**src/rtl/display_scan_if.sv**
```systemverilog
// Handshake/bus bundle for the 4-digit multiplexed 7-segment scan controller.
// The master drives the controls and segment patterns; the slave (controller) drives the display.
interface display_scan_if;
  logic       enable;
  logic       load;
  logic [6:0] seg0;
  logic [6:0] seg1;
  logic [6:0] seg2;
  logic [6:0] seg3;
  logic [3:0] d1;
  logic [6:0] d7;
  logic [1:0] scan_index;
  logic       pending;
  logic       frame_done;

  modport master (
    output enable, load, seg0, seg1, seg2, seg3,
    input  d1, d7, scan_index, pending, frame_done
  );

  modport slave (
    input  enable, load, seg0, seg1, seg2, seg3,
    output d1, d7, scan_index, pending, frame_done
  );
endinterface

```
**src/rtl/display_scan_controller.sv**
```systemverilog
// Glitch-free 4-digit 7-segment scanner with per-slot blanking and a
// double-buffered pattern bank that only commits at frame boundaries.

module display_digit_bank #(
  parameter int unsigned SEG_W = 7
) (
  input  logic             clock,
  input  logic             reset,
  input  logic             load,
  input  logic             commit,
  input  logic             pending,
  input  logic [SEG_W-1:0] seg_in,
  output logic [SEG_W-1:0] active_q
);
  logic [SEG_W-1:0] shadow_q, shadow_d, active_d;

  always_comb begin
    shadow_d = shadow_q;
    active_d = active_q;
    if (load) shadow_d = seg_in;
    // a load landing on the commit edge bypasses the shadow straight into active
    if (commit) begin
      if (load)         active_d = seg_in;
      else if (pending) active_d = shadow_q;
    end
  end

  always_ff @(posedge clock) begin
    if (reset) begin
      shadow_q <= '1;
      active_q <= '1;
    end else begin
      shadow_q <= shadow_d;
      active_q <= active_d;
    end
  end
endmodule

module display_scan_controller #(
  parameter int unsigned TICK_DIV     = 50000,
  parameter int unsigned BLANK_CYCLES = 500,
  parameter int unsigned CNT_W        = 20
) (
  input  logic          clock,
  input  logic          reset,
  display_scan_if.slave bus
);
  localparam int unsigned NUM_DIGITS = 4;
  localparam int unsigned SEG_W      = 7;

  typedef enum logic [1:0] {ST_OFF, ST_BLANK, ST_SHOW} state_e;

  state_e                              state_q, state_d;
  logic [CNT_W-1:0]                    cnt_q, cnt_d;
  logic [1:0]                          idx_q, idx_d;
  logic [NUM_DIGITS-1:0]               d1_q, d1_d;
  logic [SEG_W-1:0]                    d7_q, d7_d;
  logic                                pending_q, pending_d;
  logic                                frame_done_q, frame_done_d;
  logic                                slot_end, commit;
  logic [NUM_DIGITS-1:0][SEG_W-1:0]    seg_in, active_q;

  assign seg_in   = {bus.seg3, bus.seg2, bus.seg1, bus.seg0};
  assign slot_end = (state_q == ST_SHOW) && (cnt_q == CNT_W'(TICK_DIV - 1));
  assign commit   = slot_end && (idx_q == 2'd3);

  genvar g;
  generate
    for (g = 0; g < NUM_DIGITS; g++) begin : g_bank
      display_digit_bank #(.SEG_W(SEG_W)) u_bank (
        .clock    (clock),
        .reset    (reset),
        .load     (bus.load),
        .commit   (commit),
        .pending  (pending_q),
        .seg_in   (seg_in[g]),
        .active_q (active_q[g])
      );
    end
  endgenerate

  always_comb begin
    state_d      = state_q;
    cnt_d        = cnt_q;
    idx_d        = idx_q;
    pending_d    = pending_q;
    frame_done_d = commit;
    d1_d         = '1;
    d7_d         = '1;

    unique case (state_q)
      ST_OFF: begin
        cnt_d = '0;
        idx_d = '0;
        if (bus.enable) state_d = ST_BLANK;
      end
      ST_BLANK: begin
        cnt_d = cnt_q + CNT_W'(1);
        if (cnt_q == CNT_W'(BLANK_CYCLES - 1)) state_d = ST_SHOW;
      end
      ST_SHOW: begin
        if (slot_end) begin
          cnt_d = '0;
          if (!bus.enable) begin
            state_d = ST_OFF;
            idx_d   = '0;
          end else begin
            state_d = ST_BLANK;
            idx_d   = idx_q + 2'd1;
          end
        end else begin
          cnt_d = cnt_q + CNT_W'(1);
        end
      end
      default: begin
        state_d = ST_OFF;
        cnt_d   = '0;
        idx_d   = '0;
      end
    endcase

    if (commit)        pending_d = 1'b0;
    else if (bus.load) pending_d = 1'b1;

    // SHOW is never entered on a commit edge, so the current active bank is the one to show
    if (state_d == ST_SHOW) begin
      d1_d = ~(NUM_DIGITS'(1) << idx_d);
      d7_d = active_q[idx_d];
    end
  end

  always_ff @(posedge clock) begin
    if (reset) begin
      state_q      <= ST_OFF;
      cnt_q        <= '0;
      idx_q        <= '0;
      d1_q         <= '1;
      d7_q         <= '1;
      pending_q    <= 1'b0;
      frame_done_q <= 1'b0;
    end else begin
      state_q      <= state_d;
      cnt_q        <= cnt_d;
      idx_q        <= idx_d;
      d1_q         <= d1_d;
      d7_q         <= d7_d;
      pending_q    <= pending_d;
      frame_done_q <= frame_done_d;
    end
  end

  assign bus.d1         = d1_q;
  assign bus.d7         = d7_q;
  assign bus.scan_index = idx_q;
  assign bus.pending    = pending_q;
  assign bus.frame_done = frame_done_q;
endmodule
```
**src/flat_wrapper.sv**
```systemverilog
// flat-port wrapper written by rule: the top's interface ports become plain ports
module display_scan_controller_flat 
#(
  parameter int unsigned TICK_DIV     = 50000,
  parameter int unsigned BLANK_CYCLES = 500,
  parameter int unsigned CNT_W        = 20
)
  (clock, reset, bus_enable, bus_load, bus_seg0, bus_seg1, bus_seg2, bus_seg3, bus_d1, bus_d7, bus_scan_index, bus_pending, bus_frame_done);
  display_scan_if bus_i ();
  input  logic clock;
  input  logic reset;
  input wire logic [$bits(bus_i.enable)-1:0] bus_enable;
  input wire logic [$bits(bus_i.load)-1:0] bus_load;
  input wire logic [$bits(bus_i.seg0)-1:0] bus_seg0;
  input wire logic [$bits(bus_i.seg1)-1:0] bus_seg1;
  input wire logic [$bits(bus_i.seg2)-1:0] bus_seg2;
  input wire logic [$bits(bus_i.seg3)-1:0] bus_seg3;
  output wire logic [$bits(bus_i.d1)-1:0] bus_d1;
  output wire logic [$bits(bus_i.d7)-1:0] bus_d7;
  output wire logic [$bits(bus_i.scan_index)-1:0] bus_scan_index;
  output wire logic [$bits(bus_i.pending)-1:0] bus_pending;
  output wire logic [$bits(bus_i.frame_done)-1:0] bus_frame_done;
  assign bus_i.enable = bus_enable;
  assign bus_i.load = bus_load;
  assign bus_i.seg0 = bus_seg0;
  assign bus_i.seg1 = bus_seg1;
  assign bus_i.seg2 = bus_seg2;
  assign bus_i.seg3 = bus_seg3;
  assign bus_d1 = bus_i.d1;
  assign bus_d7 = bus_i.d7;
  assign bus_scan_index = bus_i.scan_index;
  assign bus_pending = bus_i.pending;
  assign bus_frame_done = bus_i.frame_done;
  display_scan_controller #(.TICK_DIV(TICK_DIV), .BLANK_CYCLES(BLANK_CYCLES), .CNT_W(CNT_W)) u_core (.clock(clock), .reset(reset), .bus(bus_i));
endmodule
```
**config.mk**
```make
export PLATFORM = asap7
export DESIGN_NAME = display_scan_controller_flat
export DESIGN_NICKNAME = d
export VERILOG_FILES = /design/src/rtl/display_scan_if.sv /design/src/rtl/display_scan_controller.sv /design/src/flat_wrapper.sv
export SDC_FILE = /design/constraint.sdc
export NUM_CORES = 1
export LEC_CHECK = 0
export BUFFER_PORTS_ARGS = -buffer_cell BUFx2_ASAP7_75t_R
export CORE_MARGIN = 0.75
export CORE_UTILIZATION = 40
export CORNER = BC
export DETAILED_ROUTE_END_ITERATION = 6
export HOLD_SLACK_MARGIN = 12.0
export SLEW_MARGIN = 20
export SYNTH_ARGS = -nofsm -noshare
export SYNTH_HDL_FRONTEND = slang
export SYNTH_HIERARCHICAL = 1
export SYNTH_MINIMUM_KEEP_SIZE = 0
export SYNTH_SLANG_ARGS = --single-unit
export TNS_END_PERCENT = 1
```
**constraint.sdc**
```tcl
# times in ps, capacitances in fF
create_clock -name clock -period 378 [get_ports clock]
set_clock_uncertainty 20 [all_clocks]
set_input_delay 37.8 -clock clock [delete_from_list [all_inputs] [get_ports clock]]
set_output_delay 37.8 -clock clock [all_outputs]
set_load 2 [all_outputs]
```
# Yosys cells after proc, flatten, opt, wreduce, memory -nomap -nowiden
# Index checks and enable logic that the tools add are counted.
# word_totals
word_cells	54
in_bits	32
ff_bits	93
# classes
addsub	2
n_eq_ne	6
mux	20
n_reduce_logical	7
bitwise_logic	2
order_cmp	1
n_shift	1
# ops
operator	n
7-bit 2-to-1 mux	9
20-bit case mux with 2 select lines	1
20-bit by 1-bit adder with 20-bit output (second input constant)	1
20-bit by 16-bit == test with 1-bit output (second input constant)	1
20-bit by 9-bit == test with 1-bit output (second input constant)	1
20-bit 2-to-1 mux	1
7-bit binary-select mux with 2-bit select	1
2-bit 2-to-1 mux	5
2-bit == test (second input constant)	3
2-bit case mux with 3 select lines	1
4-bit inverter	1
2-bit case mux with 2 select lines	1
2-bit OR reduction	2
1-bit by 2-bit << shifter with 4-bit output (first input constant)	1
2-bit by 3-bit less-than comparator with 1-bit output (second input constant)	1
2-bit by 1-bit adder with 2-bit output (second input constant)	1
2-bit by 1-bit == test with 1-bit output (second input constant)	1
1-bit logical AND	2
2-bit zero test	1
2-bit AND reduction	1
2-bit nonzero test	1
1-bit 2-to-1 mux	1
1-bit inverter	1

# Depth between registers and ports, before layout
# Gate-level depths: netlist of the first run.
# logic_depth
ltp_word	7
mapped_depth	11
mapped_depth_nobuf	8

# Cells and area by module
# The synthesis of the first run kept the hierarchy.
# by_module_without_submodules
module	instances	cells_each	area_per_inst_um2
display_digit_bank	4	62	9.550
display_scan_controller	1	226	28.416

# Worst setup path after synthesis of the first run
# No wires, ideal clock.
# synth_timing
kind	register to register
from	register u_core.cnt_q[0]
to	register u_core.g_bank[0].u_bank.active_q[0]
arrival_time_ps	260.9
stages_incl_launch_ff	10
t_required_ps	342.9
slack_ps	82.0
path_cell_list	DFFHQNx1 OR4x1 OR5x1 OR3x1 OR3x1 INVx1 OA21x2 BUFx6f BUFx12f AO211x2
# synth_between
elab_chain_len	4
# synth_rtl
item	line_no	source
from (decl)	display_scan_controller.sv:54	logic [CNT_W-1:0] cnt_q, cnt_d;
from (signal assigned)	display_scan_controller.sv:143	cnt_q <= cnt_d;
20-bit by 16-bit == test with 1-bit output	display_scan_controller.sv:64	assign slot_end = (state_q == ST_SHOW) && (cnt_q == CNT_W'(TICK_DIV - 1));
1-bit logical AND	display_scan_controller.sv:64	
1-bit logical AND	display_scan_controller.sv:65	assign commit = slot_end && (idx_q == 2'd3);
via u_core.commit	display_scan_controller.sv:60	logic slot_end, commit;
2-bit AND reduction (no line)	--	
to (signal assigned)	display_scan_controller.sv:34	active_q <= active_d;
to (decl)	display_scan_controller.sv:13	output logic [SEG_W-1:0] active_q
# The timed path passes the listed nets, and every way through them passes these cells.
# A chain may end at the register's enable or synchronous reset.

# Final worst setup path of the first run
# layout_timing
from	register u_core.cnt_q[0]
to	register u_core.g_bank[2].u_bank.active_q[4]
# layout_between
elab_chain_len	4
# layout_rtl
item	line_no
20-bit by 16-bit == test with 1-bit output	display_scan_controller.sv:64
1-bit logical AND	display_scan_controller.sv:64
1-bit logical AND	display_scan_controller.sv:65
via u_core.commit	display_scan_controller.sv:60
2-bit AND reduction (no line)	--
to (signal assigned)	display_scan_controller.sv:34
to (decl)	display_scan_controller.sv:13
# The timed path passes the listed nets, and every way through them passes these cells.

==> impl_metrics.ini, run 1 <==
[cts]
cts_tree = built
max-clock-path-buffers = 2
root_buffer = BUFx4
clk_pin_slew_ps = 20
h-tree-depth = 3
cts_setup_buffers = 0
cts.sink_count = 93
insertion_delay_ps = 49
cts_made_buffers = 9

[power_and_ir_drop]
p_switching_uw = 156
ir_drop_uv = 2590
comb_power_share_pct = 9.1
p_sw_share_pct = 23.3
p_seq_share_pct = 56.4
clock_power_share_pct = 34.4
finalPower_uw = 671
cellLeakagePower_uw = 0.0481
intPower_uw = 514
powerDensity_nw_per_um2 = 8830

[final_layout]
final_common_cell = BUFx2
nNetsFinal = 603
antenna-diode-count = 0
layout-drive-gt1-share_pct = 47.5
syn2layout_area_growth_pct = 14.1
nFillCells = 814
most-common-layout-cells = 109 x BUFx2, 93 x DFFHQNx1, 55 x INVx1

[floorplanning]
die_area_um2 = 208
initial_core_util_pct = 40.8
ios = 47
fp-row-count = 47
chipHeight_um = 14.4
core_um2 = 163
die_x_um = 14.4

[timing]
max_freq_ghz = 3.14
setup_ws_ps = 59.3
hold_viol = 0
tightest_slew_ps = 93.9
post-route-period-util_pct = 84.3
period_minus_slack_ps = 319
slew_viol_final = 0
setup_viol = 0
relSlewSlack_pct = 70.6
rsz0062_at_grt = no
setup_tns_ps = 0

[logic_synthesis]
synth_area_um2 = 66.6
synth_cell_types = 31
yosys_warnings = 37
synth_cells = 474
ys_ff_latch = 93
syn_nets = 506
ys_seq_area_share_pct = 40.7
syn_avg_cell_area_um2 = 0.141

[routing]
num_vias = 4187
viasPerCell = 6.26
drtIter0Drc = 129
drc = 0
routed_wl_um = 1060
drtPass1Iterations = 4
ant_nets = 0
post_drt_wl_per_cell_um = 1.58

[global_route]
top_usage_layer = M2
grt_use_m3_pct = 11.5
grt_pass1_wl_um = 1770
grt.total_usage_pct = 6.48
grt_use_m2_pct = 16.0
grtUsagem4_pct = 1.64
grt_max_degree = 34
overflow = 0
grt_pass1_vias = 4017

[placement]
dp_slack_ps = 58.2
gp_congestion = 0.530
portBuffers = 46
dp_hpwl_um = 767

[critical_path]
cp_max_fo = 14
crit_required_ps = 399
cp-end-kind = flop
criticalPathCategory = flop to flop
crit_path_start_kind = flop
cp.arrival_ps = 340

[run_status]
status = finished clean

[hold_path]
worst_hold_path_type = input port to flop

[run]
cap_violations = 0
## area by class of cell
| cell class | instances | area (um^2) | area share [%] |
|---|---|---|---|
| multi-input combinational | 298 | 33.7 | 44.3 |
| clock buffer | 13 | 1.57 | 2.07 |
| inverter | 59 | 2.70 | 3.55 |
| tap | 94 | 2.74 | 3.61 |
| clock inverter | 2 | 0.175 | 0.230 |
| timing repair buffer | 110 | 8.05 | 10.6 |
| sequential | 93 | 27.1 | 35.7 |
## per-stage QoR
step / util [%] / cells / hold slack, ps / area [um^2]
final: 46.6 / 669 / 20.0 / 76.0
after global routing: 46.6 / 669 / 19.3 / 76.0
after CTS: 46.6 / 669 / 19.1 / 76.0
after detailed placement: 42.8 / 592 / 28.8 / 69.8
after global placement: 42.8 / 592 / 27.9 / 69.8
after floorplan: - / 474 / 12.5 / 66.6
## worst max-delay path, cell delays in order (launching register included)
cell and delay, ps:
DFFHQNx1 53, OR4x1 33, OR5x1 42, OR3x1 34
OR3x1 29, INVx1 18, OA21x2 43, AO211x2 34
## sequential cells by signal (all words and copies together) (netlist names)
name / cells
u_core/bus.pending: 1
u_core/bus.d1: 4
u_core/state_q: 2
u_core/cnt_q: 20
u_core/bus.d7: 7
u_core/bus.scan_index: 2
u_core/bus.frame_done: 1
u_core/g_bank.u_bank/active_q: 28
u_core/g_bank.u_bank/shadow_q: 28
## final timing paths
path / endpoint / cells past startpoint / slack [ps] / from
max: u_core/g_bank[2].u_bank/active_q[4] / 7 / 59 / u_core/cnt_q[0]
min: u_core/g_bank[0].u_bank/active_q[6] / 3 / 20 / reset
max reg2reg: u_core/g_bank[2].u_bank/active_q[4] / 7 / 59 / u_core/cnt_q[0]
min reg2reg: u_core/cnt_q[0] / 1 / 29 / u_core/cnt_q[0]
## layer usage
| metal | share of wire (%) | up-vias | wire, um |
|---|---|---|---|
| M4 | 4.6 | 37 | 49 |
| M7 | 0 | - | 0 |
| M2 | 48 | 2224 | 509 |
| M5 | 3.1 | 0 | 33 |
| M3 | 44 | 151 | 466 |
| M6 | 0 | 0 | 0 |
| M1 | - | 1775 | - |
## power groups by stage
stage               sequential, uW  clock (uW)  combinational [uW]
floorplan                      393           0                38.2
global placement               394           0                47.5
detailed placement             394           0                47.7
CTS                            379         234                61.7
global route                   379         246                64.5
finish                         379         231                61.4
## repair_timing
item                       4_1_cts  5_1_grt
hold buffers                    62        0
setup endpoints to repair        0        0
hold endpoints to repair        58        0
resized for setup                0        0
## Yosys cell counts, drive strengths merged
master   n  area, um^2
OR4      6       0.612
OR3     15        1.33
XOR2     5       0.802
BUF     24        3.13
NOR3     2       0.321
OA211    2       0.233
AOI21    1       0.117
OA21    32        3.27
DFFHQN  93        27.1
AND3    21        1.84
AND4     6       0.612
AO211   28        6.53
AO221   14        2.04
AO21     9       0.787
AND2    23        2.07
OR2     38        3.32
AND5     4       0.467
OAI21    3       0.350
NAND2   45        3.94
XNOR2    1       0.160
OR5      5       0.583
NOR2    36        3.85
INV     59        2.70
OA31     2       0.437
## cells by family after synthesis
family | after synthesis | synth area share, %
AND/OR/NAND/NOR | 201 | 28.4
flip-flops | 93 | 40.7
AO/OA/AOI/OAI | 91 | 20.7
buffers and inverters | 83 | 8.75
XOR/XNOR | 6 | 1.44
Note: power is estimated with default switching activity, not from simulation.
==> run 2, diff against run 1 <==
==> constraint.sdc (replaced) <==
# times in ps, capacitances in fF
create_clock -name clock -period 330 [get_ports clock]
set_clock_uncertainty 20 [all_clocks]
set_input_delay 33 -clock clock [delete_from_list [all_inputs] [get_ports clock]]
set_output_delay 33 -clock clock [all_outputs]
set_load 2 [all_outputs]
==> run 2 against run 1 <==
Against the previous run: sequential cell count did not move; first-iteration DRC count is 40% lower; highest routed layer unchanged; largest power group unchanged; hold slack worse by 4.8 ps; critical endpoint is now u_core/g_bank[2].u_bank/active_q[5].
==> impl_metrics.ini, run 2 (synthesis gave the netlist of run 1 again) <==
[power_and_ir_drop]
p_sw_share_pct = 25.2
ir_drop_uv = 2480
powerDensity_nw_per_um2 = 9810
cellLeakagePower_uw = 0.0488
p_seq_share_pct = 57.5
p_switching_uw = 189
clock_power_share_pct = 32.7
comb_power_share_pct = 9.8
finalPower_uw = 752
intPower_uw = 563

[critical_path]
criticalPathCategory = flop to flop
cp-end-kind = flop
cp_max_fo = 14
cp.arrival_ps = 336
crit_required_ps = 351
crit_path_start_kind = flop

[final_layout]
antenna-diode-count = 0
ff_latch_area_um2 = 27.1
most-common-layout-cells = 115 x BUFx2, 93 x DFFHQNx1, 55 x INVx1
nNetsFinal = 613
layout-drive-gt1-share_pct = 48.5
multiInputGateArea_um2 = 33.7
nFillCells = 813
reg_top3 = u_core/g_bank.u_bank/active_q: 28 flops, u_core/g_bank.u_bank/shadow_q: 28 flops, u_core/cnt_q: 20 flops
layout.cells.non_filler = 680
final_common_cell = BUFx2
syn2layout_area_growth_pct = 15.1

[cts]
clk_pin_slew_ps = 21
h-tree-depth = 3
cts.sink_count = 93
insertion_delay_ps = 49
cts_resized = 0
cts_tree = built
max-clock-path-buffers = 2
cts_made_buffers = 9
root_buffer = BUFx4

[timing]
hold_viol = 0
slew_viol_final = 0
relSlewSlack_pct = 73.1
setup_tns_ps = 0
setup_viol = 0
period_minus_slack_ps = 315
max_freq_ghz = 3.17
post-route-period-util_pct = 95.6
rsz0062_at_grt = no
tightest_slew_ps = 86.2

[floorplanning]
fp-row-count = 47
ios = 47
die_x_um = 14.4
die_area_um2 = 208
chipHeight_um = 14.4
initial_core_util_pct = 40.8
core_um2 = 163

[routing]
drc = 0
drtPass1Iterations = 5
drtIter0Drc = 77
viasPerCell = 6.16
post_drt_wl_per_cell_um = 1.57
ant_nets = 0
routed_wl_um = 1070
num_vias = 4191

[global_route]
grt.total_usage_pct = 6.63
grt_max_degree = 36
overflow = 0
grt_pass1_vias = 4048
grt_pass1_wl_um = 1800

[placement]
gp_congestion = 0.544
portBuffers = 46
dp.cells = 596
dp_hpwl_um = 772

[run_status]
status = finished clean

[run]
cap_violations = 0

[hold_path]
worst_hold_path_type = input port to flop
-- run 2: changes by cell type in the layout (fill, tap and decap cells not counted), sizes merged --
cell	previous run	this run
BUF	123	132
INV	61	63
-- run 2: power by group through the flow --
stage / clock, uW / sequential (uW) / combinational [uW]
global placement: 0 / 450 / 56.3
CTS: 249 / 433 / 74.1
global route: 262 / 433 / 77.5
floorplan: 0 / 450 / 43.7
detailed placement: 0 / 450 / 56.6
finish: 245 / 432 / 73.8
-- run 2: area by class of cell --
type	instances	share of cell area, %
Clock buffer	12	1.60
Tap cell	94	3.58
Inverter	59	3.52
Multi-Input combinational cell	298	43.9
Timing Repair Buffer	120	11.5
Clock inverter	4	0.494
Sequential cell	93	35.4
-- run 2: metal layers --
layer / GRT usage [%] / up-vias / wire length [um]
M1: - / 1796 / -
M5: 2.44 / 0 / 31
M3: 11.9 / 157 / 472
M7: 0 / - / 0
M6: 0 / 0 / 0
M2: 16.3 / 2207 / 505
M4: 1.85 / 31 / 60
-- run 2: final timing paths --
check                                      start                                  end  slack (ps)  cells after the start
worst max register to register   u_core/cnt_q[1]  u_core/g_bank[2].u_bank/active_q[5]          15                      7
worst min register to register  u_core/cnt_q[16]                     u_core/cnt_q[16]          31                      2
worst min-delay path                       reset  u_core/g_bank[0].u_bank/active_q[6]          15                      3
worst max-delay path             u_core/cnt_q[1]  u_core/g_bank[2].u_bank/active_q[5]          15                      7
-- run 2: worst max-delay path: stages, from the launching register on --
cell      delay, ps
DFFHQNx1         51
OR4x1            33
OR5x1            42
OR3x1            33
OR3x1            29
INVx1            17
OA21x2           43
AO211x2          34
-- run 2: timing repair --
action	in CTS	in global routing
endpoints found under the hold margin	58	0
hold buffers	68	0
setup buffers	0	0
-- run 2: stage by stage --
step | hold slack, ps | setup slack, ps | util (%) | area [um^2]
after CTS | 13.0 | 15.9 | 47.0 | 76.7
final | 15.2 | 14.6 | 47.0 | 76.7
after floorplan | 7.73 | 34.0 | - | 66.6
after detailed placement | 31.3 | 14.0 | 43.0 | 70.1
after global routing | 13.5 | 6.77 | 47.0 | 76.7
after global placement | 30.4 | 18.5 | 43.0 | 70.1
==> run 3, diff against run 2 <==
--- a/config.mk
+++ b/config.mk
@@ -11,6 +11,7 @@
 export CORNER = BC
 export DETAILED_ROUTE_END_ITERATION = 6
 export HOLD_SLACK_MARGIN = 12.0
+export MAX_ROUTING_LAYER = M5
 export SLEW_MARGIN = 20
 export SYNTH_ARGS = -nofsm -noshare
 export SYNTH_HDL_FRONTEND = slang
==> constraint.sdc (replaced) <==
# times in ps, capacitances in fF
create_clock -name clock -period 330 [get_ports clock]
set_clock_uncertainty 20 [all_clocks]
set_input_delay 99 -clock clock [delete_from_list [all_inputs] [get_ports clock]]
set_output_delay 99 -clock clock [all_outputs]
set_load 2 [all_outputs]
==> run 3 against run 2 <==
Against the previous run: final cell count down 11%; clock power up 11%; fmax up 2.3%; setup slack better by 7.2 ps; sequential power about the same; highest routed layer unchanged.
==> impl_metrics.ini, run 3 (synthesis gave the netlist of run 1 again) <==
[cts]
cts_resized = 0
cts_hold_buf = 0
clk_pin_slew_ps = 19
cts_tree = built
cts_made_buffers = 9
h-tree-depth = 3
root_buffer = BUFx4
cts.sink_count = 93
cts_setup_buffers = 0
max-clock-path-buffers = 2
insertion_delay_ps = 50

[floorplanning]
chipHeight_um = 14.4
die_x_um = 14.4
initial_core_util_pct = 40.8
ios = 47
die_area_um2 = 208
core_um2 = 163
fp-row-count = 47

[critical_path]
cp-end-kind = flop
crit_required_ps = 351
max_stage_delay_ps = 53
cp.arrival_ps = 330
crit_chain = OR4x1, OR5x1, OR3x1, OR3x1, INVx1, OA21x2, AO211x2
path_delay_family = simple AND/OR/NAND/NOR gates
crit_path_start_kind = flop
cp_common_cell = OR3x1
crit_buf_inv = 1
cp_max_fo = 14
slowest_stage = DFFHQNx1
criticalPathCategory = flop to flop

[placement]
gp_congestion = 0.588
portBuffers = 46
dp_hpwl_um = 787

[final_layout]
final_util_pct = 44.0
most-common-layout-cells = 93 x DFFHQNx1, 55 x INVx1, 46 x BUFx2
antenna-diode-count = 0
final_common_cell = DFFHQNx1
reg_top3 = u_core/g_bank.u_bank/active_q: 28 flops, u_core/g_bank.u_bank/shadow_q: 28 flops, u_core/cnt_q: 20 flops
layout-drive-gt1-share_pct = 41.2
nNetsFinal = 542
syn2layout_area_growth_pct = 7.66

[timing]
slew_viol_final = 0
max_freq_ghz = 3.24
relSlewSlack_pct = 72.2
setup_viol = 0
period_minus_slack_ps = 308
setup_tns_ps = 0
hold_viol = 0
post-route-period-util_pct = 93.4
tightest_slew_ps = 89.1
rsz0062_at_grt = no

[global_route]
grtUsagem4_pct = 2.43
grt_pass1_wl_um = 1760
grt_pass1_vias = 3767
grt.total_usage_pct = 8.52
grt_max_degree = 60
overflow = 0
grt_use_m3_pct = 11.5
top_usage_layer = M2
grt_use_m2_pct = 16.2

[routing]
post_drt_wl_per_cell_um = 1.75
viasPerCell = 6.38
ant_nets = 0
routed_wl_um = 1060
num_vias = 3879
drc = 0
drtPass1Iterations = 4
drtIter0Drc = 129

[power_and_ir_drop]
cellLeakagePower_uw = 0.0456
ir_drop_uv = 2570
powerDensity_nw_per_um2 = 10600

[run_status]
status = finished clean

[hold_path]
worst_hold_path_type = flop to flop

[run]
cap_violations = 0
run 3: where the power goes:
part	switching [uW]	internal (uW)
sequential	4.48	429
clock	152	121
combinational	27.9	27.0
run 3: cell type report:
cell class	instances	area [um^2]
fillers	815	91.4
clock inverters	3	0.321
clock buffers	12	1.50
multi-input cells	298	33.7
well taps	94	2.74
flip-flops and latches	93	27.1
inverters	59	2.70
repair buffers	49	3.67
run 3: path summary, 6_finish.rpt:
kind,start,endpoint,slack (ps),cells past startpoint
setup reg to reg,u_core/cnt_q[0],u_core/g_bank[3].u_bank/active_q[3],22,7
hold reg to reg,u_core/cnt_q[0],u_core/cnt_q[0],29,1
hold / removal,u_core/cnt_q[0],u_core/cnt_q[0],29,1
setup / recovery,u_core/cnt_q[0],u_core/g_bank[3].u_bank/active_q[3],22,7
run 3: stage by stage:
| step | std cells | power (uW) | hold slack (ps) | instance area [um^2] | setup WS, ps |
|---|---|---|---|---|---|
| after CTS | 608 | 766 | 28.7 | 71.7 | 23.8 |
| after global placement | 593 | 506 | 27.4 | 69.9 | 25.2 |
| after floorplan | 474 | 494 | 26.5 | 66.6 | 34.0 |
| after global routing | 608 | 781 | 30.7 | 71.7 | 11.7 |
| final | 608 | 762 | 28.8 | 71.7 | 21.8 |
| after detailed placement | 593 | 506 | 28.2 | 69.9 | 22.0 |
run 3: routing by layer:
metal | up-vias | wire (um)
M7 | - | 0
M6 | 0 | 0
M5 | 0 | 28
M4 | 32 | 58
M3 | 142 | 470
M2 | 2052 | 506
M1 | 1653 | -
